The PDK used here is ASAP7 with modified .lib files: the timing, capacitance and power values were changed, while the .lef, .gds and wire RC files are unchanged. All results below are for the modified .lib, and differ from what the original PDK gives.

## src/rtl/product_bcd_converter.sv

```systemverilog
// product_bcd_converter: handshaked iterative binary-to-BCD (double-dabble) converter
module product_bcd_converter #(
  parameter int IN_W = 8
) (
  input  logic            clk,
  input  logic            rst,
  input  logic            in_valid,
  output logic            in_ready,
  input  logic [IN_W-1:0] in_data,
  output logic            out_valid,
  input  logic            out_ready,
  output logic [3:0]      hundreds,
  output logic [3:0]      tens,
  output logic [3:0]      ones
);
  localparam int CW = $clog2(IN_W + 1);
  typedef enum logic [1:0] {IDLE, CONV, DONE} state_t;
  state_t          state, state_n;
  logic [IN_W-1:0] shreg;
  logic [11:0]     bcd, adj;
  logic [CW-1:0]   cnt;
  logic [11+IN_W:0] shifted;
  logic            last;
  // add-3 correction on every nibble that would overflow past 9 when doubled
  always_comb begin
    adj = bcd;
    for (int i = 0; i < 3; i++)
      adj[4*i +: 4] = (bcd[4*i +: 4] >= 4'd5) ? bcd[4*i +: 4] + 4'd3 : bcd[4*i +: 4];
  end
  assign shifted   = {adj, shreg} << 1;
  assign last      = cnt == CW'(1);
  assign in_ready  = (state == IDLE) & ~rst;
  assign out_valid = state == DONE;
  // state register
  always_ff @(posedge clk)
    state <= rst ? IDLE : state_n;
  // next state: accept in IDLE, shift IN_W times, hold until consumed
  always_comb begin
    state_n = state;
    state_n = (state == IDLE) ? (in_valid ? CONV : IDLE) :
              (state == CONV) ? (last ? DONE : CONV) :
              (out_ready ? IDLE : DONE);
  end
  // datapath: load operand, shift with correction, capture digits on the final shift
  always_ff @(posedge clk) begin
    if (rst) begin
      shreg    <= '0;
      bcd      <= '0;
      cnt      <= '0;
      hundreds <= '0;
      tens     <= '0;
      ones     <= '0;
    end else if (state == IDLE && in_valid) begin
      shreg <= in_data;
      bcd   <= '0;
      cnt   <= CW'(IN_W);
    end else if (state == CONV) begin
      bcd   <= shifted[11+IN_W:IN_W];
      shreg <= shifted[IN_W-1:0];
      cnt   <= cnt - CW'(1);
      if (last) begin
        hundreds <= shifted[11+IN_W:8+IN_W];
        tens     <= shifted[7+IN_W:4+IN_W];
        ones     <= shifted[3+IN_W:IN_W];
      end
    end
  end
endmodule

```

## config.mk

```make
export PLATFORM = asap7
export DESIGN_NAME = product_bcd_converter
export DESIGN_NICKNAME = d
export VERILOG_FILES = /design/src/rtl/product_bcd_converter.sv
export SDC_FILE = /design/constraint.sdc
export NUM_CORES = 1
export LEC_CHECK = 0
export BUFFER_PORTS_ARGS = -buffer_cell BUFx2_ASAP7_75t_R
export CAP_MARGIN = 20
export CORE_ASPECT_RATIO = 1.25
export CORE_UTILIZATION = 50
export CORNER = TC
export DETAILED_ROUTE_END_ITERATION = 12
export GPL_ROUTABILITY_DRIVEN = 0
export PLACE_DENSITY_LB_ADDON = 0.2
export SETUP_SLACK_MARGIN = 5.0
export SKIP_LAST_GASP = 1
export SYNTH_ARGS = -nofsm -noshare
export SYNTH_HDL_FRONTEND = slang
export SYNTH_SLANG_ARGS = --single-unit
export TC_NLDM_LIB_FILES = /design/modified/asap7sc7p5t_AO_RVT_TT_nldm_211120.lib /design/modified/asap7sc7p5t_INVBUF_RVT_TT_nldm_220122.lib /design/modified/asap7sc7p5t_OA_RVT_TT_nldm_211120.lib /design/modified/asap7sc7p5t_SIMPLE_RVT_TT_nldm_211120.lib /design/modified/asap7sc7p5t_SEQ_RVT_TT_nldm_220123.lib
```

## constraint.sdc

```tcl
# times in ps, capacitances in fF
create_clock -name clk -period 300 [get_ports clk]
set_clock_uncertainty 10 [all_clocks]
set_input_delay 30 -clock clk [delete_from_list [all_inputs] [get_ports clk]]
set_output_delay 30 -clock clk [all_outputs]
set_load 10 [all_outputs]
```

## asap7_excerpts/config.mk

```make
# Some lines of asap7/config.mk
# The design's config.mk overrides what is set with ?=.
export DONT_USE_CELLS          = *x1p*_ASAP7* *xp*_ASAP7*
export DONT_USE_CELLS          += SDF* ICG*
export MIN_ROUTING_LAYER       ?= M2
export MIN_CLK_ROUTING_LAYER   ?= M4
export MAX_ROUTING_LAYER       ?= M7
```

## asap7_excerpts/tech.lef

```lef
# Some lines of asap7/lef/asap7_tech_1x_201209.lef
LAYER M2
  TYPE ROUTING ;
  DIRECTION HORIZONTAL ;
  WIDTH 0.018 ;
  PITCH 0.045 0.036 ;
END M2
LAYER M3
  TYPE ROUTING ;
  DIRECTION VERTICAL ;
  PITCH 0.036 ;
  WIDTH 0.018 ;
END M3
LAYER M4
  TYPE ROUTING ;
  DIRECTION HORIZONTAL ;
  PITCH 0.048 ;
  WIDTH 0.024 ;
END M4
LAYER M5
  TYPE ROUTING ;
  DIRECTION VERTICAL ;
  PITCH 0.048 ;
  WIDTH 0.024 ;
END M5
LAYER M6
  TYPE ROUTING ;
  DIRECTION HORIZONTAL ;
  PITCH 0.064 ;
  WIDTH 0.032 ;
END M6
LAYER M7
  TYPE ROUTING ;
  DIRECTION VERTICAL ;
  PITCH 0.064 ;
  WIDTH 0.032 ;
  TYPE ROUTING ;
  DIRECTION VERTICAL ;
END M7
# Some lines of asap7/lef/asap7sc7p5t_28_R_1x_220121a.lef
SITE asap7sc7p5t
  CLASS CORE ;
  SIZE 0.054 BY 0.270 ;
END asap7sc7p5t
```

## asap7_excerpts/setRC.tcl

```tcl
# Some lines of asap7/setRC.tcl
# Resistance in kohm and capacitance in fF, per um of wire. Final timing uses extracted values instead.
set_layer_rc -layer M2 -resistance 4.62311E-02 -capacitance 1.84542E-01
set_layer_rc -layer M3 -resistance 3.63251E-02 -capacitance 1.53955E-01
set_layer_rc -layer M4 -resistance 2.03083E-02 -capacitance 1.89434E-01
set_layer_rc -layer M5 -resistance 1.93005E-02 -capacitance 1.71593E-01
set_layer_rc -layer M6 -resistance 1.18619E-02 -capacitance 1.76146E-01
set_layer_rc -layer M7 -resistance 1.25311E-02 -capacitance 1.47030E-01
set_wire_rc -signal -resistance 3.23151E-02 -capacitance 1.73323E-01
set_wire_rc -clock -resistance 5.13971E-02 -capacitance 1.44549E-01
```

## asap7_excerpts/modified/cells.lib

```liberty
/* Modified .lib (not the original ASAP7 values) */
/* An excerpt, not the whole library; the values are the modified ones that the flow read. It holds,
   for a selection of cell families, the type with the most instances after synthesis of the first
   run. Some cells of the worst setup path after synthesis of the first run are included. Delay
   tables are given for some arcs of that path, cut to the rows and columns near its slews and
   loads. Where several tables fit an arc's edges, the slowest sets its delay; tables that set no
   delay on this path are left out. Further tables are examples, with their first few index points
   only. Units and nominal conditions, the same in each file, are given once. Other cells,
   attributes and tables are omitted. */
/* /design/modified/asap7sc7p5t_AO_RVT_TT_nldm_211120.lib (modified) */
library (asap7sc7p5t_AO_RVT_TT_nldm_211120) {
  delay_model : table_lookup;
  capacitive_load_unit (1,ff);
  leakage_power_unit : "1pW";
  time_unit : "1ps";
  voltage_unit : "1V";
  input_threshold_pct_fall : 50;
  input_threshold_pct_rise : 50;
  nom_voltage : 0.7;
  output_threshold_pct_fall : 50;
  output_threshold_pct_rise : 50;
  slew_lower_threshold_pct_fall : 10;
  slew_lower_threshold_pct_rise : 10;
  slew_upper_threshold_pct_fall : 90;
  slew_upper_threshold_pct_rise : 90;
  lu_table_template (delay_template_7x7_x1) {
    variable_1 : input_net_transition;
    variable_2 : total_output_net_capacitance;
  }
  power_lut_template (power_template_7x7_x1) {
    variable_1 : input_transition_time;
    variable_2 : total_output_net_capacitance;
  }
  cell (AOI21x1_ASAP7_75t_R) {
    area : 0.11664;
    leakage_power () {
      value : 258.996;
    }
    pin (Y) {
      direction : output;
      function : "(!A1 * !B) + (!A2 * !B)";
      timing () {
        related_pin : "A1";
        timing_sense : negative_unate;
        timing_type : combinational;
        cell_rise (delay_template_7x7_x1) {
          index_1 ("5, 10, 20");
          index_2 ("0.36, 0.72, 1.44");
          values ( \
            "12.5827, 14.9358, 19.4573", \
            "14.5033, 16.8341, 21.3827", \
            "17.369, 20.1749, 25.2295" \
          );
        }
      }
      internal_power () {
        related_pin : "B";
        when : "(!A1 * !A2)";
        rise_power (power_template_7x7_x1) {
          index_1 ("5, 10, 20");
          index_2 ("0.36, 0.72, 1.44");
          values ( \
            "0.314535, 0.319429, 0.325401", \
            "0.307411, 0.313498, 0.319005", \
            "0.307086, 0.30701, 0.308921" \
          );
        }
      }
    }
    pin (A1) {
      direction : input;
      capacitance : 1.01239;
      rise_capacitance : 0.999935;
      fall_capacitance : 1.01239;
    }
    pin (A2) {
      direction : input;
      capacitance : 0.876593;
      rise_capacitance : 0.876593;
      fall_capacitance : 0.875843;
    }
    pin (B) {
      direction : input;
      capacitance : 1.03228;
      rise_capacitance : 1.03228;
      fall_capacitance : 1.03048;
    }
  }
}
/* /design/modified/asap7sc7p5t_INVBUF_RVT_TT_nldm_220122.lib (modified) */
library (asap7sc7p5t_INVBUF_RVT_TT_nldm_211120) {
  lu_table_template (delay_template_7x7_x1) {
    variable_1 : input_net_transition;
    variable_2 : total_output_net_capacitance;
  }
  cell (BUFx2_ASAP7_75t_R) {
    area : 0.0729;
    leakage_power () {
      value : 208.732;
    }
    pin (Y) {
      direction : output;
      function : "A";
      timing () {
        related_pin : "A";
        timing_sense : positive_unate;
        timing_type : combinational;
        cell_rise (delay_template_7x7_x1) {
          index_1 ("10, 20");
          index_2 ("1.44, 2.88, 5.76");
          values ( \
            "17.0444, 20.001, 25.5428", \
            "19.9869, 22.9635, 28.3816" \
          );
        }
      }
    }
    pin (A) {
      direction : input;
      capacitance : 0.42208;
      rise_capacitance : 0.42208;
      fall_capacitance : 0.422042;
    }
  }
  cell (BUFx6f_ASAP7_75t_R) {
    area : 0.1458;
    pin (Y) {
      direction : output;
      function : "A";
      timing () {
        related_pin : "A";
        timing_sense : positive_unate;
        timing_type : combinational;
        cell_fall (delay_template_7x7_x1) {
          index_1 ("5, 10, 20");
          index_2 ("2.88, 5.76, 11.52");
          values ( \
            "14.2702, 16.2939, 19.6777", \
            "15.9172, 17.9426, 21.3332", \
            "19.1344, 21.131, 24.522" \
          );
        }
      }
    }
    pin (A) {
      direction : input;
      capacitance : 0.950267;
      rise_capacitance : 0.949335;
      fall_capacitance : 0.950267;
    }
  }
  cell (INVx1_ASAP7_75t_R) {
    area : 0.04374;
    leakage_power () {
      value : 78.273;
    }
    pin (Y) {
      direction : output;
      function : "!A";
      timing () {
        related_pin : "A";
        timing_sense : negative_unate;
        timing_type : combinational;
        cell_rise (delay_template_7x7_x1) {
          index_1 ("5, 10, 20");
          index_2 ("0.72, 1.44");
          values ( \
            "8.35765, 11.9079", \
            "10.5262, 14.0552", \
            "14.0278, 18.475" \
          );
        }
      }
    }
    pin (A) {
      direction : input;
      capacitance : 0.421551;
      rise_capacitance : 0.421551;
      fall_capacitance : 0.42136;
    }
  }
}
/* /design/modified/asap7sc7p5t_OA_RVT_TT_nldm_211120.lib (modified) */
library (asap7sc7p5t_OA_RVT_TT_nldm_211120) {
  lu_table_template (delay_template_7x7_x1) {
    variable_1 : input_net_transition;
    variable_2 : total_output_net_capacitance;
  }
  cell (OA211x2_ASAP7_75t_R) {
    area : 0.11664;
    pin (Y) {
      direction : output;
      function : "(A1 * B * C) + (A2 * B * C)";
      timing () {
        related_pin : "B";
        timing_sense : positive_unate;
        timing_type : combinational;
        when : "(A1 * !A2 * C)";
        cell_rise (delay_template_7x7_x1) {
          index_1 ("20, 40, 80");
          index_2 ("1.44, 2.88");
          values ( \
            "32.079, 36.426", \
            "37.039, 41.3058", \
            "44.0227, 48.5059" \
          );
        }
      }
    }
    pin (A1) {
      direction : input;
      capacitance : 0.463687;
      rise_capacitance : 0.458967;
      fall_capacitance : 0.463687;
    }
    pin (A2) {
      direction : input;
      capacitance : 0.491063;
      rise_capacitance : 0.490818;
      fall_capacitance : 0.491063;
    }
    pin (B) {
      direction : input;
      capacitance : 0.374121;
      rise_capacitance : 0.374121;
      fall_capacitance : 0.368172;
    }
    pin (C) {
      direction : input;
      capacitance : 0.384231;
      rise_capacitance : 0.384231;
      fall_capacitance : 0.376063;
    }
  }
  cell (OA21x2_ASAP7_75t_R) {
    area : 0.10206;
    leakage_power () {
      value : 355.644;
    }
    pin (Y) {
      direction : output;
      function : "(A1 * B) + (A2 * B)";
    }
    pin (A1) {
      direction : input;
      capacitance : 0.52695;
      rise_capacitance : 0.519788;
      fall_capacitance : 0.52695;
    }
    pin (A2) {
      direction : input;
      capacitance : 0.555646;
      rise_capacitance : 0.554728;
      fall_capacitance : 0.555646;
    }
    pin (B) {
      direction : input;
      capacitance : 0.544021;
      rise_capacitance : 0.544021;
      fall_capacitance : 0.536855;
    }
  }
}
/* /design/modified/asap7sc7p5t_SIMPLE_RVT_TT_nldm_211120.lib (modified) */
library (asap7sc7p5t_SIMPLE_RVT_TT_nldm_211120) {
  lu_table_template (delay_template_7x7_x1) {
    variable_1 : input_net_transition;
    variable_2 : total_output_net_capacitance;
  }
  power_lut_template (power_template_7x7_x1) {
    variable_1 : input_transition_time;
    variable_2 : total_output_net_capacitance;
  }
  cell (AND2x2_ASAP7_75t_R) {
    area : 0.08748;
    leakage_power () {
      value : 314.551;
    }
    pin (Y) {
      direction : output;
      function : "(A * B)";
      timing () {
        related_pin : "A";
        timing_sense : positive_unate;
        timing_type : combinational;
        cell_rise (delay_template_7x7_x1) {
          index_1 ("5, 10");
          index_2 ("1.44, 2.88, 5.76");
          values ( \
            "18.0519, 21.3806, 27.164", \
            "19.1771, 22.4958, 28.3015" \
          );
        }
      }
    }
    pin (A) {
      direction : input;
      capacitance : 0.314162;
      rise_capacitance : 0.314162;
      fall_capacitance : 0.305567;
    }
    pin (B) {
      direction : input;
      capacitance : 0.342109;
      rise_capacitance : 0.341916;
      fall_capacitance : 0.342109;
    }
  }
  cell (NAND2x1_ASAP7_75t_R) {
    area : 0.08748;
    leakage_power () {
      value : 129.554;
    }
    pin (Y) {
      direction : output;
      function : "(!A) + (!B)";
      internal_power () {
        related_pin : "B";
        rise_power (power_template_7x7_x1) {
          index_1 ("5, 10, 20");
          index_2 ("0.72, 1.44, 2.88");
          values ( \
            "0.143482, 0.14919, 0.153813", \
            "0.137838, 0.142309, 0.147482", \
            "0.132254, 0.135656, 0.14081" \
          );
        }
      }
    }
    pin (A) {
      direction : input;
      capacitance : 0.851557;
      rise_capacitance : 0.851557;
      fall_capacitance : 0.820415;
    }
    pin (B) {
      direction : input;
      capacitance : 0.851685;
      rise_capacitance : 0.850405;
      fall_capacitance : 0.851685;
    }
  }
  cell (NAND2x2_ASAP7_75t_R) {
    area : 0.1458;
    pin (Y) {
      direction : output;
      function : "(!A) + (!B)";
      timing () {
        related_pin : "A";
        timing_sense : negative_unate;
        timing_type : combinational;
        cell_fall (delay_template_7x7_x1) {
          index_1 ("40, 80");
          index_2 ("1.44, 2.88");
          values ( \
            "17.1222, 21.1986", \
            "21.0395, 26.5927" \
          );
        }
      }
    }
    pin (A) {
      direction : input;
      capacitance : 1.65296;
      rise_capacitance : 1.65296;
      fall_capacitance : 1.58888;
    }
    pin (B) {
      direction : input;
      capacitance : 1.75399;
      rise_capacitance : 1.7528;
      fall_capacitance : 1.75399;
    }
  }
  cell (NOR2x1_ASAP7_75t_R) {
    area : 0.08748;
    leakage_power () {
      value : 160.022;
    }
    pin (Y) {
      direction : output;
      function : "(!A * !B)";
      timing () {
        related_pin : "A";
        timing_sense : negative_unate;
        timing_type : combinational;
        cell_rise (delay_template_7x7_x1) {
          index_1 ("5, 10, 20");
          index_2 ("0.72, 1.44, 2.88");
          values ( \
            "14.2441, 18.55, 27.0328", \
            "16.5517, 20.8917, 29.4186", \
            "20.2157, 25.0449, 33.6176" \
          );
        }
      }
    }
    pin (A) {
      direction : input;
      capacitance : 0.690938;
      rise_capacitance : 0.664983;
      fall_capacitance : 0.690938;
    }
    pin (B) {
      direction : input;
      capacitance : 0.701854;
      rise_capacitance : 0.701854;
      fall_capacitance : 0.70015;
    }
  }
  cell (OR3x1_ASAP7_75t_R) {
    area : 0.08748;
    leakage_power () {
      value : 131.386;
    }
    pin (Y) {
      direction : output;
      function : "(A) + (B) + (C)";
    }
    pin (A) {
      direction : input;
      capacitance : 0.556018;
      rise_capacitance : 0.556018;
      fall_capacitance : 0.554047;
    }
    pin (B) {
      direction : input;
      capacitance : 0.519878;
      rise_capacitance : 0.509238;
      fall_capacitance : 0.519878;
    }
    pin (C) {
      direction : input;
      capacitance : 0.520147;
      rise_capacitance : 0.508515;
      fall_capacitance : 0.520147;
    }
  }
  cell (OR5x1_ASAP7_75t_R) {
    area : 0.11664;
    pin (Y) {
      direction : output;
      function : "(A) + (B) + (C) + (D) + (E)";
      timing () {
        related_pin : "E";
        timing_sense : positive_unate;
        timing_type : combinational;
        cell_fall (delay_template_7x7_x1) {
          index_1 ("10, 20, 40");
          index_2 ("0.72, 1.44");
          values ( \
            "50.2525, 55.1351", \
            "52.288, 57.1762", \
            "55.777, 60.68" \
          );
        }
      }
    }
    pin (A) {
      direction : input;
      capacitance : 0.485661;
      rise_capacitance : 0.485661;
      fall_capacitance : 0.484379;
    }
    pin (B) {
      direction : input;
      capacitance : 0.441487;
      rise_capacitance : 0.430667;
      fall_capacitance : 0.441487;
    }
    pin (C) {
      direction : input;
      capacitance : 0.439926;
      rise_capacitance : 0.428795;
      fall_capacitance : 0.439926;
    }
    pin (D) {
      direction : input;
      capacitance : 0.440518;
      rise_capacitance : 0.429619;
      fall_capacitance : 0.440518;
    }
    pin (E) {
      direction : input;
      capacitance : 0.475587;
      rise_capacitance : 0.463898;
      fall_capacitance : 0.475587;
    }
  }
  cell (XNOR2x2_ASAP7_75t_R) {
    area : 0.16038;
    leakage_power () {
      value : 357.171;
    }
    pin (Y) {
      direction : output;
      function : "(A * B) + (!A * !B)";
      timing () {
        related_pin : "A";
        timing_sense : positive_unate;
        timing_type : combinational;
        when : "B";
        cell_rise (delay_template_7x7_x1) {
          index_1 ("5, 10");
          index_2 ("1.44, 2.88, 5.76");
          values ( \
            "29.7177, 34.733, 43.3458", \
            "31.2845, 36.2992, 44.9137" \
          );
        }
      }
    }
    pin (A) {
      direction : input;
      capacitance : 0.651679;
      rise_capacitance : 0.648823;
      fall_capacitance : 0.651679;
    }
    pin (B) {
      direction : input;
      capacitance : 0.630033;
      rise_capacitance : 0.630033;
      fall_capacitance : 0.559966;
    }
  }
}
/* /design/modified/asap7sc7p5t_SEQ_RVT_TT_nldm_220123.lib (modified) */
library (asap7sc7p5t_SEQ_RVT_TT_nldm_220123) {
  lu_table_template (delay_template_7x7) {
    variable_1 : input_net_transition;
    variable_2 : total_output_net_capacitance;
  }
  power_lut_template (passive_power_template_7x1) {
    variable_1 : input_transition_time;
  }
  cell (DFFHQNx1_ASAP7_75t_R) {
    area : 0.2916;
    leakage_power () {
      value : 319.334;
    }
    pin (QN) {
      direction : output;
      function : "IQN";
      timing () {
        related_pin : "CLK";
        timing_sense : non_unate;
        timing_type : rising_edge;
        cell_rise (delay_template_7x7) {
          index_1 ("5, 10");
          index_2 ("2.88, 5.76, 11.52");
          values ( \
            "80.5881, 98.5534, 130.46", \
            "82.9275, 100.89, 132.797" \
          );
        }
      }
    }
    pin (CLK) {
      direction : input;
      capacitance : 0.43201;
      rise_capacitance : 0.431765;
      fall_capacitance : 0.43201;
      internal_power () {
        when : "(!D * !QN)";
        fall_power (passive_power_template_7x1) {
          index_1 ("5, 10, 20");
          values ( \
            "0.602529, 0.598925, 0.592731" \
          );
        }
      }
    }
    pin (D) {
      direction : input;
      capacitance : 0.508528;
      rise_capacitance : 0.508528;
      fall_capacitance : 0.505692;
    }
    ff (IQN,IQNN) {
      clocked_on : "CLK";
      next_state : "!D";
    }
  }
}
```

# results with the modified .lib
Word level (Yosys, flattened, before mapping)
Index checks and enable logic that the tools add are counted.

storage, ports and cells
  bits in registers = 38
  bits of input ports = 12
  output and inout bits = 14

cells by class
  add/sub/neg operators = 4
  $lt $le $gt $ge = 3
  equality and inequality tests = 3
  mux-type cells = 12
  bitwise logic cells = 3
  reductions and logical operators = 5

operators with widths
  cell                                                                   number
  4-bit 2-to-1 mux                                                       4
  8-bit 2-to-1 mux                                                       2
  4-bit by 3-bit >= comparator with 1-bit output, second input constant  3
  4-bit by 2-bit adder with 4-bit output, second input constant          2
  2-bit 2-to-1 mux                                                       4
  4-bit by 1-bit equality test with 1-bit output, second input constant  1
  4-bit by 1-bit subtractor with 4-bit output, second input constant     1
  3-bit by 2-bit adder with 3-bit output, second input constant          1
  3-bit 2-to-1 mux                                                       1
  3-bit AND reduction                                                    1
  2-bit by 1-bit equality test with 1-bit output, second input constant  1
  2-bit equality test, second input constant                             1
  2-bit zero test                                                        1
  1-bit inverter                                                         2
  2-bit nonzero test                                                     1
  2-bit OR reduction                                                     1
  1-bit AND                                                              1
  1-bit logical AND                                                      1
  1-bit 2-to-1 mux                                                       1

Logic depth before layout (Yosys ltp)
Gate-level depths: netlist of the first run.

  depth in word-level cells = 4
  gate-level depth with buffers = 7
  gate-level depth less buffers = 4

Worst setup path after synthesis of the first run
No wires, ideal clock.

  path type = reg2reg
  from = register cnt[1]
  to = register tens[2]
  setup time = 17.9 ps
  arrival time = 248.1 ps
  path slack = 24.1 ps
  cell stages (with the launch flop) = 8
  clock period less this slack = 275.9 ps
  cells stage by stage = DFFHQNx1 -> NAND2x2 -> OR5x1 -> BUFx6f -> BUFx6f -> NAND2x1 -> OA211x2 -> BUFx2

between the ends
  cells in the longest elaborated chain, start to end = 2

ends and longest elaborated chain
  element                                         RTL line  RTL
  start, declared                                 21        logic [CW-1:0] cnt;
  start signal, assigned                          56        cnt <= CW'(IN_W);
  start signal, assigned                          60        cnt <= cnt - CW'(1);
  4-bit by 1-bit equality test with 1-bit output  31        assign last = cnt == CW'(1);
  3-bit AND reduction (no line)                   -
  end signal, assigned                            63        tens <= shifted[7+IN_W:4+IN_W];
  end, declared                                   13        output logic [3:0] tens,

Every way passes these cells.
A chain may end at the register's enable or synchronous reset.

Worst setup path in the final report of the first run
  from = register cnt[1]
  to = register tens[1]

The elaborated chain is that of the path after synthesis.

Use of the excerpt's cells after synthesis of the first run
cells by type
  library cell                   number  area of all instances (um2)
  DFFHQNx1                       38      11.081
  NAND2x1                        23      2.012
  INVx1                          21      0.919
  OR3x1                          20      1.750
  BUFx2                          20      1.458
  AOI21x1                        17      1.983
  OA21x2                         17      1.735
  OA211x2                        15      1.750
  AND2x2                         12      1.050
  BUFx6f                         4       0.583
  NOR2x1                         3       0.262
  XNOR2x2                        2       0.321
  NAND2x2                        2       0.292
  OR5x1                          1       0.117
  types not in the excerpt (12)  44      4.534
  all cells                      239     29.845

Slew, load and delay along the worst setup path after synthesis of the first run
No wires, ideal clock.

start of the path
  path type = reg2reg
  launch clock arrival = 0.0 ps

arcs
  library cell  timing arc  edges         slew at the input (ps)  load capacitance (fF)  arc delay (ps)
  DFFHQNx1      CLK to QN   rise to rise  0.0                     3.62                   82.8
  NAND2x2       A to Y      rise to fall  58.3                    1.00                   17.4
  OR5x1         E to Y      fall to fall  20.0                    0.95                   53.9
  BUFx6f        A to Y      fall to fall  19.4                    4.61                   20.2
  BUFx6f        A to Y      fall to fall  9.1                     5.89                   17.7
  NAND2x1       B to Y      fall to rise  10.2                    0.37                   11.5
  OA211x2       B to Y      rise to rise  21.1                    0.42                   29.3
  BUFx2         A to Y      rise to rise  10.5                    0.51                   15.3

end of the path
  arrival time = 248.1 ps
  required time = 272.1 ps
  path slack = 24.1 ps

# results with the modified .lib
==> reports/metrics.cfg, run 1 <==
[synthesis]
synthArstFlopShare_pct=0
synth_seq_cells=38
synth_area_per_cell_um2=0.1249
synthCells=239
ys.flop_type=DFFHQNx1
syn-num-nets=251
yosys-top-cells-area=DFFHQNx1 37%, NAND2x1 6.7%, AOI21x1 6.6%, OR3x1 5.9%, OA211x2 5.9%
yosys_warnings=1
netlist_area_um2=29.85
synth_seq_area_share_pct=37.13
yosysTopAreaCell=DFFHQNx1
synth_cell_types=26
yosysTopAreaCellShare_pct=37.13

[clock_tree]
cts_sinks=38
cts-buffers-inserted=5
postCtsResizedCells=0
cts_tree=built
clkTransAtPathRegs_ps=31
root_buffer=BUFx2
cts_max_level=2
cts_buffer_depth=2
clock_latency_ps=45

[power]
p_leak_nw=52.70
power.density_nw_per_um2=9115
vdd_drop_max_mv=1.863

[setup_path]
critical_path_arrival_ps=315
cp.required_ps=334
worstPathMaxFanout=15
setup.worst_path.start_class=flip-flop
cp-end-kind=flip-flop
crit_type=flip-flop to flip-flop

[floorplan]
initial_core_util_pct=51.99
die_w_um=8.910
die_area_um2=94.78
rows=31
die_h_um=10.64
core_um2=57.40
num_io_pins=26

[sta]
setup_viol=0
fin_crit_sh_pct=93.56
whs_ps=6.587
worst_pin_slew_ps=84.91
fin_crit_ps=280.7
hold_violations=0
rsz0062_at_grt=false
final.setup.tns_ps=0
drv_slew=0
slew_headroom_pct=73.47
fmax_mhz=3563

[job]
cap_violations=0

[grt]
grt_max_degree=19
grt_pass1_vias=1853
grt_first_pass_wirelength_um=805
grt_overflow=0
track_usage_pct=6.601

[cells_and_area]
nets=272
drive_gt1_share_pct=41.00
diodes=0
syn_to_final_growth_pct=11.73
utilization_pct=58.09
finalInstanceArea_um2=33.34

[routing]
drt-total-wl_um=472
dr.pass1.iters=2
drtAntennaViolNets=0
drt_iter0_drc=40
vias=1948
wl_per_cell_um=1.461
drcViolationCount=0
viasPerCell=6.031

[placement]
dp_hpwl_um=350.5
port_buffers=25
placed_cell_area_um2=32.37

[hold_path]
min_path_type=input pin to flip-flop

[outcome]
status=finished, final reports clean

==> Yosys cell counts, types with 4 or more instances <==
| library cell | number |
|---|---|
| OA21x2 | 17 |
| DFFHQNx1 | 38 |
| AND3x1 | 7 |
| OAI21x1 | 5 |
| INVx1 | 21 |
| OR2x2 | 5 |
| AO21x1 | 13 |
| BUFx6f | 4 |
| BUFx2 | 20 |
| NAND2x1 | 23 |
| OR3x1 | 20 |
| OA211x2 | 15 |
| AND2x2 | 12 |
| AOI21x1 | 17 |
==> final timing paths <==
check,from,to,slack [ps],depth (start not counted)
setup reg to reg,cnt[1]$_SDFFE_PP0P_,tens[1]$_SDFFE_PP0P_,19,5
hold reg to reg,ones[3]$_SDFFE_PP0P_,ones[3]$_SDFFE_PP0P_,73,1
hold / removal,rst,shreg[6]$_SDFFE_PP0P_,7,2
setup / recovery,cnt[1]$_SDFFE_PP0P_,tens[1]$_SDFFE_PP0P_,19,5
==> per-stage QoR <==
step           setup slack (ps)  power, mW  std cells
6_report                  19.31     0.3039        323
5_1_grt                   13.48     0.3128        323
4_1_cts                   19.68     0.3060        323
3_5_place_dp              23.39     0.2324        313
3_3_place_gp              26.75     0.2324        313
2_1_floorplan             24.05     0.2257        239
==> cell families after synthesis <==
kind of cell              after synthesis  synth area share (%)
AOI/OAI and AO/OA                      70                 25.84
DFF                                    38                 37.13
and+or+nand+nor                        78                 24.38
xor gates and xnor gates                2                 1.075
buffers and inverters                  51                 11.58
==> critical path: stages (launching register included) <==
cell and delay (ps):
DFFHQNx1 98, NAND2x2 18, OR5x1 52, BUFx3 29
OR3x1 34, OA211x2 37
==> where the power goes <==
| group | internal (mW) | switching, mW | leakage [nW] |
|---|---|---|---|
| Combinational | 0.0236 | 0.0304 | 39.5 |
| Sequential | 0.167 | 0.00494 | 11.7 |
| Clock | 0.0306 | 0.0476 | 1.54 |
==> state kept, by name (all words and copies together), names as in the netlist <==
register / cells
bcd: 12
ones: 4
state: 2
hundreds: 4
shreg: 8
cnt: 4
tens: 4
==> area by class of cell <==
type	count	area, µm²
flip-flops and latches	38	11.08
fillers	321	24.06
inverters	23	1.035
repair buffers	42	3.281
clock buffers	6	0.6853
multi-input cells	150	15.31
well taps	62	1.808
clock inverters	2	0.1458
==> cells in the final DEF, fill, tap and decap left out, types with 2 or more instances in the layout <==
master    count
NOR2x1        3
BUFx3        15
INVx2         2
AOI21x1      17
BUFx2        32
OAI21x1       5
INVx3         2
AND2x2       12
XNOR2x2       2
OA21x2       17
AOI211x1      3
NAND2x2       2
OR2x2         5
INVx1        21
NAND2x1      23
OR4x1         2
OA211x2      15
AND3x1        7
OR3x1        20
DFFHQNx1     38
AO21x1       13
==> routing by layer <==
| layer | share of wire [%] | track usage [%] | routed length (µm) | vias to the layer above |
|---|---|---|---|---|
| M6 | 0 | 0 | 0 | 0 |
| M2 | 41 | 14.17 | 194 | 1043 |
| M4 | 6.4 | 2.418 | 30 | 15 |
| M7 | 0 | 0 | 0 | - |
| M5 | 3.0 | 2.356 | 14 | 0 |
| M1 | - | - | - | 834 |
| M3 | 49 | 13.22 | 232 | 56 |
==> repair_timing <==
| item | 4_1_cts | 5_1_grt |
|---|---|---|
| hold endpoints to repair | 2 | 0 |
| hold buffers | 2 | 0 |
| setup buffers | 0 | 0 |
Power figures use the tool's default switching activity.
==> run 2: changes to the inputs <==
- BUFFER_PORTS_ARGS: -buffer_cell BUFx2_ASAP7_75t_R -> unset
- DONT_BUFFER_PORTS: unset -> 1
# results with the modified .lib
==> run 2 against run 1 <==
Against the previous run: wire length increased by 4.4%; worst hold slack worse by 4.5 ps; maximum frequency grew 0.78%; critical path depth stayed put; core utilization decreased by 0.94 points; power down 0.20%; largest power group unchanged; highest routed layer unchanged.
==> reports/metrics.cfg, run 2 (synthesis gave the netlist of run 1 again) <==
[outcome]
status=finished, final reports clean

[routing]
drt_iter0_drc=27  ; -33%
wl_per_cell_um=1.570  ; +7.4%
viasPerCell=6.175  ; +2.4%
drtAntennaViolNets=0  ; unchanged
vias=1939  ; -0.46%
drt-total-wl_um=493  ; +4.4%
drcViolationCount=0  ; unchanged
dr.pass1.iters=2  ; unchanged

[sta]
fin_crit_ps=278.5  ; -2.173 ps
setup_viol=0  ; unchanged
final.setup.tns_ps=0  ; unchanged
whs_ps=2.076  ; -4.511 ps
hold_violations=0  ; unchanged
fmax_mhz=3590  ; +0.78%
fin_ws_ps=21.49  ; +2.173 ps
fin_crit_sh_pct=92.84  ; -0.72 points
slew_headroom_pct=63.38  ; -10 points
drv_slew=0  ; unchanged
worst_pin_slew_ps=117.2  ; +32.28 ps
rsz0062_at_grt=false

[setup_path]
worstPathCellList=NAND2x2 > OR5x1 > BUFx3 > OR3x1 > OA211x2
rrSetupSlack_ps=21  ; +2 ps
cp.buffers_inverters=1  ; unchanged
r2r-end=tens[1]$_SDFFE_PP0P_
critPathMaxStageDelay_ps=94  ; -3 ps
cp-end-kind=flip-flop
worstPathMaxFanout=15  ; unchanged
critical_path_arrival_ps=311  ; -4 ps
r2r_cells=5  ; unchanged
r2r-start=cnt[2]$_SDFFE_PP0P_
crit_type=flip-flop to flip-flop
path_delay_family=simple AND/OR/NAND/NOR gates
cp.required_ps=333  ; -2 ps
setup.worst_path.start_class=flip-flop
critPathSlowestCell=DFFHQNx1

[cells_and_area]
largest_reg_flops=12  ; unchanged
multi_input_area_um2=15.31  ; unchanged
mostFrequentLayoutCell=DFFHQNx1
seq_area_um2=11.08  ; unchanged
largest-register=bcd
finalNonFillerCells=314  ; -2.8%
finalInstanceArea_um2=32.81  ; -1.6%
final_cell_mix=38 x DFFHQNx1, 23 x NAND2x1, 21 x INVx1, 20 x OR3x1, 19 x BUFx2
reg_top3=bcd x12, shreg x8
diodes=0  ; unchanged
fillers=299  ; -6.9%
syn_to_final_growth_pct=9.918
drive_gt1_share_pct=38.89  ; -2.1 points
nets=263  ; -3.3%

[floorplan]
rows=31  ; unchanged
initial_core_util_pct=51.99  ; unchanged
core_um2=57.40  ; unchanged
die_w_um=8.910  ; unchanged
die_h_um=10.64  ; unchanged
die_area_um2=94.78  ; unchanged
num_io_pins=26  ; unchanged

[power]
vdd_drop_max_mv=1.770  ; -5.0%
power.density_nw_per_um2=9246  ; +1.4%
p_leak_nw=51.80  ; -1.7%

[placement]
placed_cell_area_um2=30.95  ; -4.4%
placedCellCount=292  ; -6.7%
place_ws_ps=30.19  ; +6.801 ps
port_buffers=0  ; -100%
dp_hpwl_um=344.8  ; -1.6%

[grt]
grt_first_pass_wirelength_um=816  ; +1.4%
track_usage_pct=6.795  ; +0.19 points
grt_max_degree=19  ; unchanged
grt_overflow=0  ; unchanged
grt_pass1_vias=1869  ; +0.86%

[hold_path]
whs_path_depth=3  ; +1
min_path_type=input pin to flip-flop
min_from=rst
hold_end=bcd[11]$_SDFFE_PP0P_

[clock_tree]
root_buffer=BUFx2
cts_buffer_depth=2  ; unchanged
cts_max_level=2  ; unchanged
cts_tree=built
clock_latency_ps=46  ; about the same
clkTransAtPathRegs_ps=32  ; about the same
cts_sinks=38  ; unchanged
cts-buffers-inserted=5  ; unchanged
cts_setup_buffers=0  ; unchanged

[job]
cap_violations=0  ; unchanged

run 2: how the worst max path moves through the flow:
| stage | startpoint | to | slack (ps) | cells after the start |
|---|---|---|---|---|
| finish | cnt[2]$_SDFFE_PP0P_ | tens[1]$_SDFFE_PP0P_ | 21 | 5 |
| global route | state[1]$_SDFF_PP0_ | shreg[6]$_SDFFE_PP0P_ | 16 | 7 |
| CTS | cnt[2]$_SDFFE_PP0P_ | tens[1]$_SDFFE_PP0P_ | 24 | 5 |
| detailed placement | cnt[2]$_SDFFE_PP0P_ | tens[1]$_SDFFE_PP0P_ | 30 | 5 |
| global placement | cnt[2]$_SDFFE_PP0P_ | tens[1]$_SDFFE_PP0P_ | 30 | 5 |
| floorplan | cnt[1]$_SDFFE_PP0P_ | tens[2]$_SDFFE_PP0P_ | 24 | 7 |
run 2: metal layers:
| metal | GRT usage, % | routed length (µm) | vias up |
|---|---|---|---|
| M7 | 0 | 0 | - |
| M6 | 0 | 0 | 0 |
| M5 | 2.084 | 13 | 0 |
| M4 | 2.418 | 42 | 16 |
| M3 | 14.29 | 246 | 82 |
| M2 | 14.14 | 190 | 1025 |
| M1 | - | - | 816 |
run 2: stage by stage:
step | utilization [%] | power (mW)
floorplan | - | 0.2257
global placement | 53.92 | 0.2283
detailed placement | 53.92 | 0.2285
CTS | 57.15 | 0.3046
global route | 57.15 | 0.3116
finish | 57.15 | 0.3033
run 2: final cells by class:
cell class / instances / share of cell area (%)
repair buffers: 33 / 8.356
clock inverters: 2 / 0.4444
inverters: 23 / 3.156
flip-flops and latches: 38 / 33.78
well taps: 62 / 5.511
multi-input cells: 150 / 46.67
clock buffers: 6 / 2.089
run 2: power by group:
part           total (mW)  switching, mW  internal, mW
Combinational      0.0537         0.0304        0.0232
Clock              0.0778         0.0472        0.0306
Sequential          0.172        0.00512         0.167
Total               0.303         0.0828         0.220
run 2: worst min-delay path, stage by stage:
cell and delay, ps:
OR2x2 17, BUFx3 19, AOI21x1 14
run 2: what timing repair did:
| action | in CTS | in global routing |
|---|---|---|
| gates resized for setup | 0 | 0 |
| setup endpoints to repair | 0 | 0 |
| hold buffers | 14 | 0 |
| hold endpoints to repair | 16 | 0 |
==> run 3: changes to the inputs <==
- ABC_AREA: unset -> 1
- CELL_PAD_IN_SITES_DETAIL_PLACEMENT: unset -> 1
- CELL_PAD_IN_SITES_GLOBAL_PLACEMENT: unset -> 1
- CORE_UTILIZATION: 50 -> 45
# results with the modified .lib
==> run 3 against run 2 <==
Against the previous run: register-to-register slack lost 3 ps; largest cell class unchanged; critical path depth grew 2; sequential power grew 5%; highest routed layer unchanged; critical endpoint is now state[1]$_SDFF_PP0_; sequential cell count is the same.
==> reports/metrics.cfg, run 3 <==
[outcome]
status=finished, final reports clean

[synthesis]
yosysTopAreaCellShare_pct=33.04  ; -4.1 points
synthArstFlopShare_pct=0  ; unchanged
yosysMostFrequentCell=INVx1
netlist_area_um2=33.53  ; +12%
yosys-top-cells-count=41 x INVx1, 40 x OAI21x1, 38 x DFFHQNx1
synth_seq_cells=38  ; unchanged
yosys_warnings=1  ; unchanged
synth_seq_area_share_pct=33.04  ; -4.1 points
ys.flop_type=DFFHQNx1
yosys-top-cells-area=DFFHQNx1 33%, OAI21x1 14%, NAND2x1 6.8%, AND3x1 6.5%, INVx1 5.3%
synth_cell_types=23  ; -12%
synth_area_per_cell_um2=0.1202  ; -3.7%
synthCells=279  ; +17%
syn-num-nets=291  ; +16%
yosysTopAreaCell=DFFHQNx1

[setup_path]
cp.required_ps=324  ; -9 ps
worstPathCellList=INVx2 > AND2x4 > INVx4 > NAND2x1 > BUFx2 > AND4x1 > BUFx2
worstPathMaxFanout=24  ; +9
cp.buffers_inverters=4  ; +3
critical_path_arrival_ps=305  ; -6 ps
critPathSlowestCell=DFFHQNx1
critPathMaxStageDelay_ps=84  ; -10 ps
cp-end-kind=flip-flop
path_delay_family=buffers and inverters
crit_type=flip-flop to flip-flop
setup.worst_path.start_class=flip-flop
crit_path_frequent_cell=BUFx2

[routing]
drt-total-wl_um=553  ; +12%
dr.pass1.iters=2  ; unchanged
drtAntennaViolNets=0  ; unchanged
drt_iter0_drc=14  ; -48%
vias=2063  ; +6.4%
drcViolationCount=0  ; unchanged
wl_per_cell_um=1.545  ; -1.6%
viasPerCell=5.763  ; -6.7%

[clock_tree]
cts_max_level=2  ; unchanged
cts_buffer_depth=2  ; unchanged
cts-buffers-inserted=5  ; unchanged
cts_sinks=38  ; unchanged
clkTransAtPathRegs_ps=29  ; -4 ps
root_buffer=BUFx2
cts_tree=built
clock_latency_ps=45  ; -2 ps

[grt]
grt_pass1_vias=2105  ; +13%
grt_first_pass_wirelength_um=925  ; +13%
grt_max_degree=25  ; +6
track_usage_pct=6.294  ; -0.50 points
grt_overflow=0  ; unchanged

[sta]
rsz0062_at_grt=false
whs_ps=0.7076  ; -1.368 ps
fin_crit_sh_pct=93.78  ; +0.94 points
worst_pin_slew_ps=118.0  ; +0.8671 ps
final.setup.tns_ps=0  ; unchanged
hold_violations=0  ; unchanged
fin_crit_ps=281.3  ; +2.818 ps
slew_headroom_pct=63.11  ; -0.27 points
setup_viol=0  ; unchanged
fmax_mhz=3555  ; -1.0%
drv_slew=0  ; unchanged

[cells_and_area]
final_cell_mix=41 x INVx1, 40 x OAI21x1, 37 x DFFHQNx1, 26 x NAND2x1, 25 x AND3x1
reg_top3=bcd x12, shreg x8
drive_gt1_share_pct=33.33  ; -5.6 points
syn_to_final_growth_pct=8.000
mostFrequentLayoutCell=INVx1
largest_reg_flops=12  ; unchanged
largest-register=bcd
nets=301  ; +14%
diodes=0  ; unchanged

[floorplan]
rows=35  ; +13%
initial_core_util_pct=46.28  ; -5.7 points
core_um2=72.46  ; +26%
die_h_um=11.65  ; +9.5%
die_w_um=9.721  ; +9.1%
die_area_um2=113.3  ; +19%
num_io_pins=26  ; unchanged

[power]
vdd_drop_max_mv=1.685  ; -4.8%
p_leak_nw=58.36  ; +13%
power.density_nw_per_um2=8850  ; -4.3%
totalPowerFinal_mw=0.3205  ; +5.7%

[placement]
dp_hpwl_um=401.7  ; +17%
port_buffers=0  ; unchanged

[hold_path]
min_path_type=input pin to flip-flop

[job]
cap_violations=0  ; unchanged

## run 3: changes by cell type in the layout (fill, tap and decap cells not counted), sizes merged, moves of 6 or more
| cell | change |
|---|---|
| BUF | -9 |
| OAI21 | +35 |
| NOR2 | +11 |
| INV | +34 |
| OR3 | -20 |
| NAND3 | +6 |
| AND3 | +25 |
| OA211 | -15 |
| AOI21 | -15 |
## run 3: layout make-up
class	instances	area, µm²
well taps	70	2.041
flip-flops and latches	38	11.10
repair buffers	25	2.100
clock inverters	1	0.05832
clock buffers	5	0.3645
inverters	58	2.887
fillers	513	36.25
multi-input cells	161	17.67
## run 3: kinds of logic (layout without fill, tap and decap cells)
group                     after synthesis  in the layout  synth area share, %
buffers and inverters                  80             89                14.26
and+or+nand+nor                        94             94                30.39
DFF                                    38             38                33.04
xor gates and xnor gates                3              3                1.435
AOI/OAI and AO/OA                      64             64                20.87
## run 3: through the flow
step,cell area (µm²),util (%),std cells,worst slack [ps]
after floorplan,33.53,-,279,57.76
final,36.22,49.98,358,18.67
after global placement,34.73,47.93,339,32.05
after detailed placement,34.73,47.93,339,27.57
after global routing,36.22,49.98,358,4.096
after CTS,35.74,49.32,353,10.92
## run 3: per-layer routing
| metal | vias to the layer above | GRT usage [%] | wire length, µm |
|---|---|---|---|
| M7 | - | 0 | 0 |
| M3 | 67 | 13.88 | 287 |
| M4 | 13 | 2.535 | 37 |
| M5 | 0 | 2.002 | 13 |
| M1 | 878 | - | - |
| M6 | 0 | 0 | 0 |
| M2 | 1105 | 12.02 | 216 |
## run 3: path summary, 6_finish.rpt
kind,start,cells past startpoint,slack [ps],to
hold / removal,in_valid,4,0.7,cnt[1]$_SDFFE_PP0P_
setup reg to reg,state[0]$_SDFF_PP0_,7,19,state[1]$_SDFF_PP0_
hold reg to reg,tens[0]$_SDFFE_PP0P_,2,69,tens[0]$_SDFFE_PP0P_
setup / recovery,state[0]$_SDFF_PP0_,7,19,state[1]$_SDFF_PP0_
## run 3: what timing repair did
item | CTS | global route
hold buffers | 8 | 2
endpoints found under the setup margin | 0 | 1
setup buffers | 0 | 3
hold endpoints to repair | 5 | 2
gates resized for setup | 0 | 1
## run 3: worst min-delay path: stages
cell	delay, ps
BUFx2	12
INVx1	8
OAI21x1	16
AOI21x1	12
## run 3: power by group
part / internal (mW) / switching, mW / total, mW
Sequential: 0.173 / 0.00762 / 0.180
Clock: 0.0131 / 0.0429 / 0.0560
Combinational: 0.0327 / 0.0516 / 0.0843
Total: 0.218 / 0.102 / 0.321
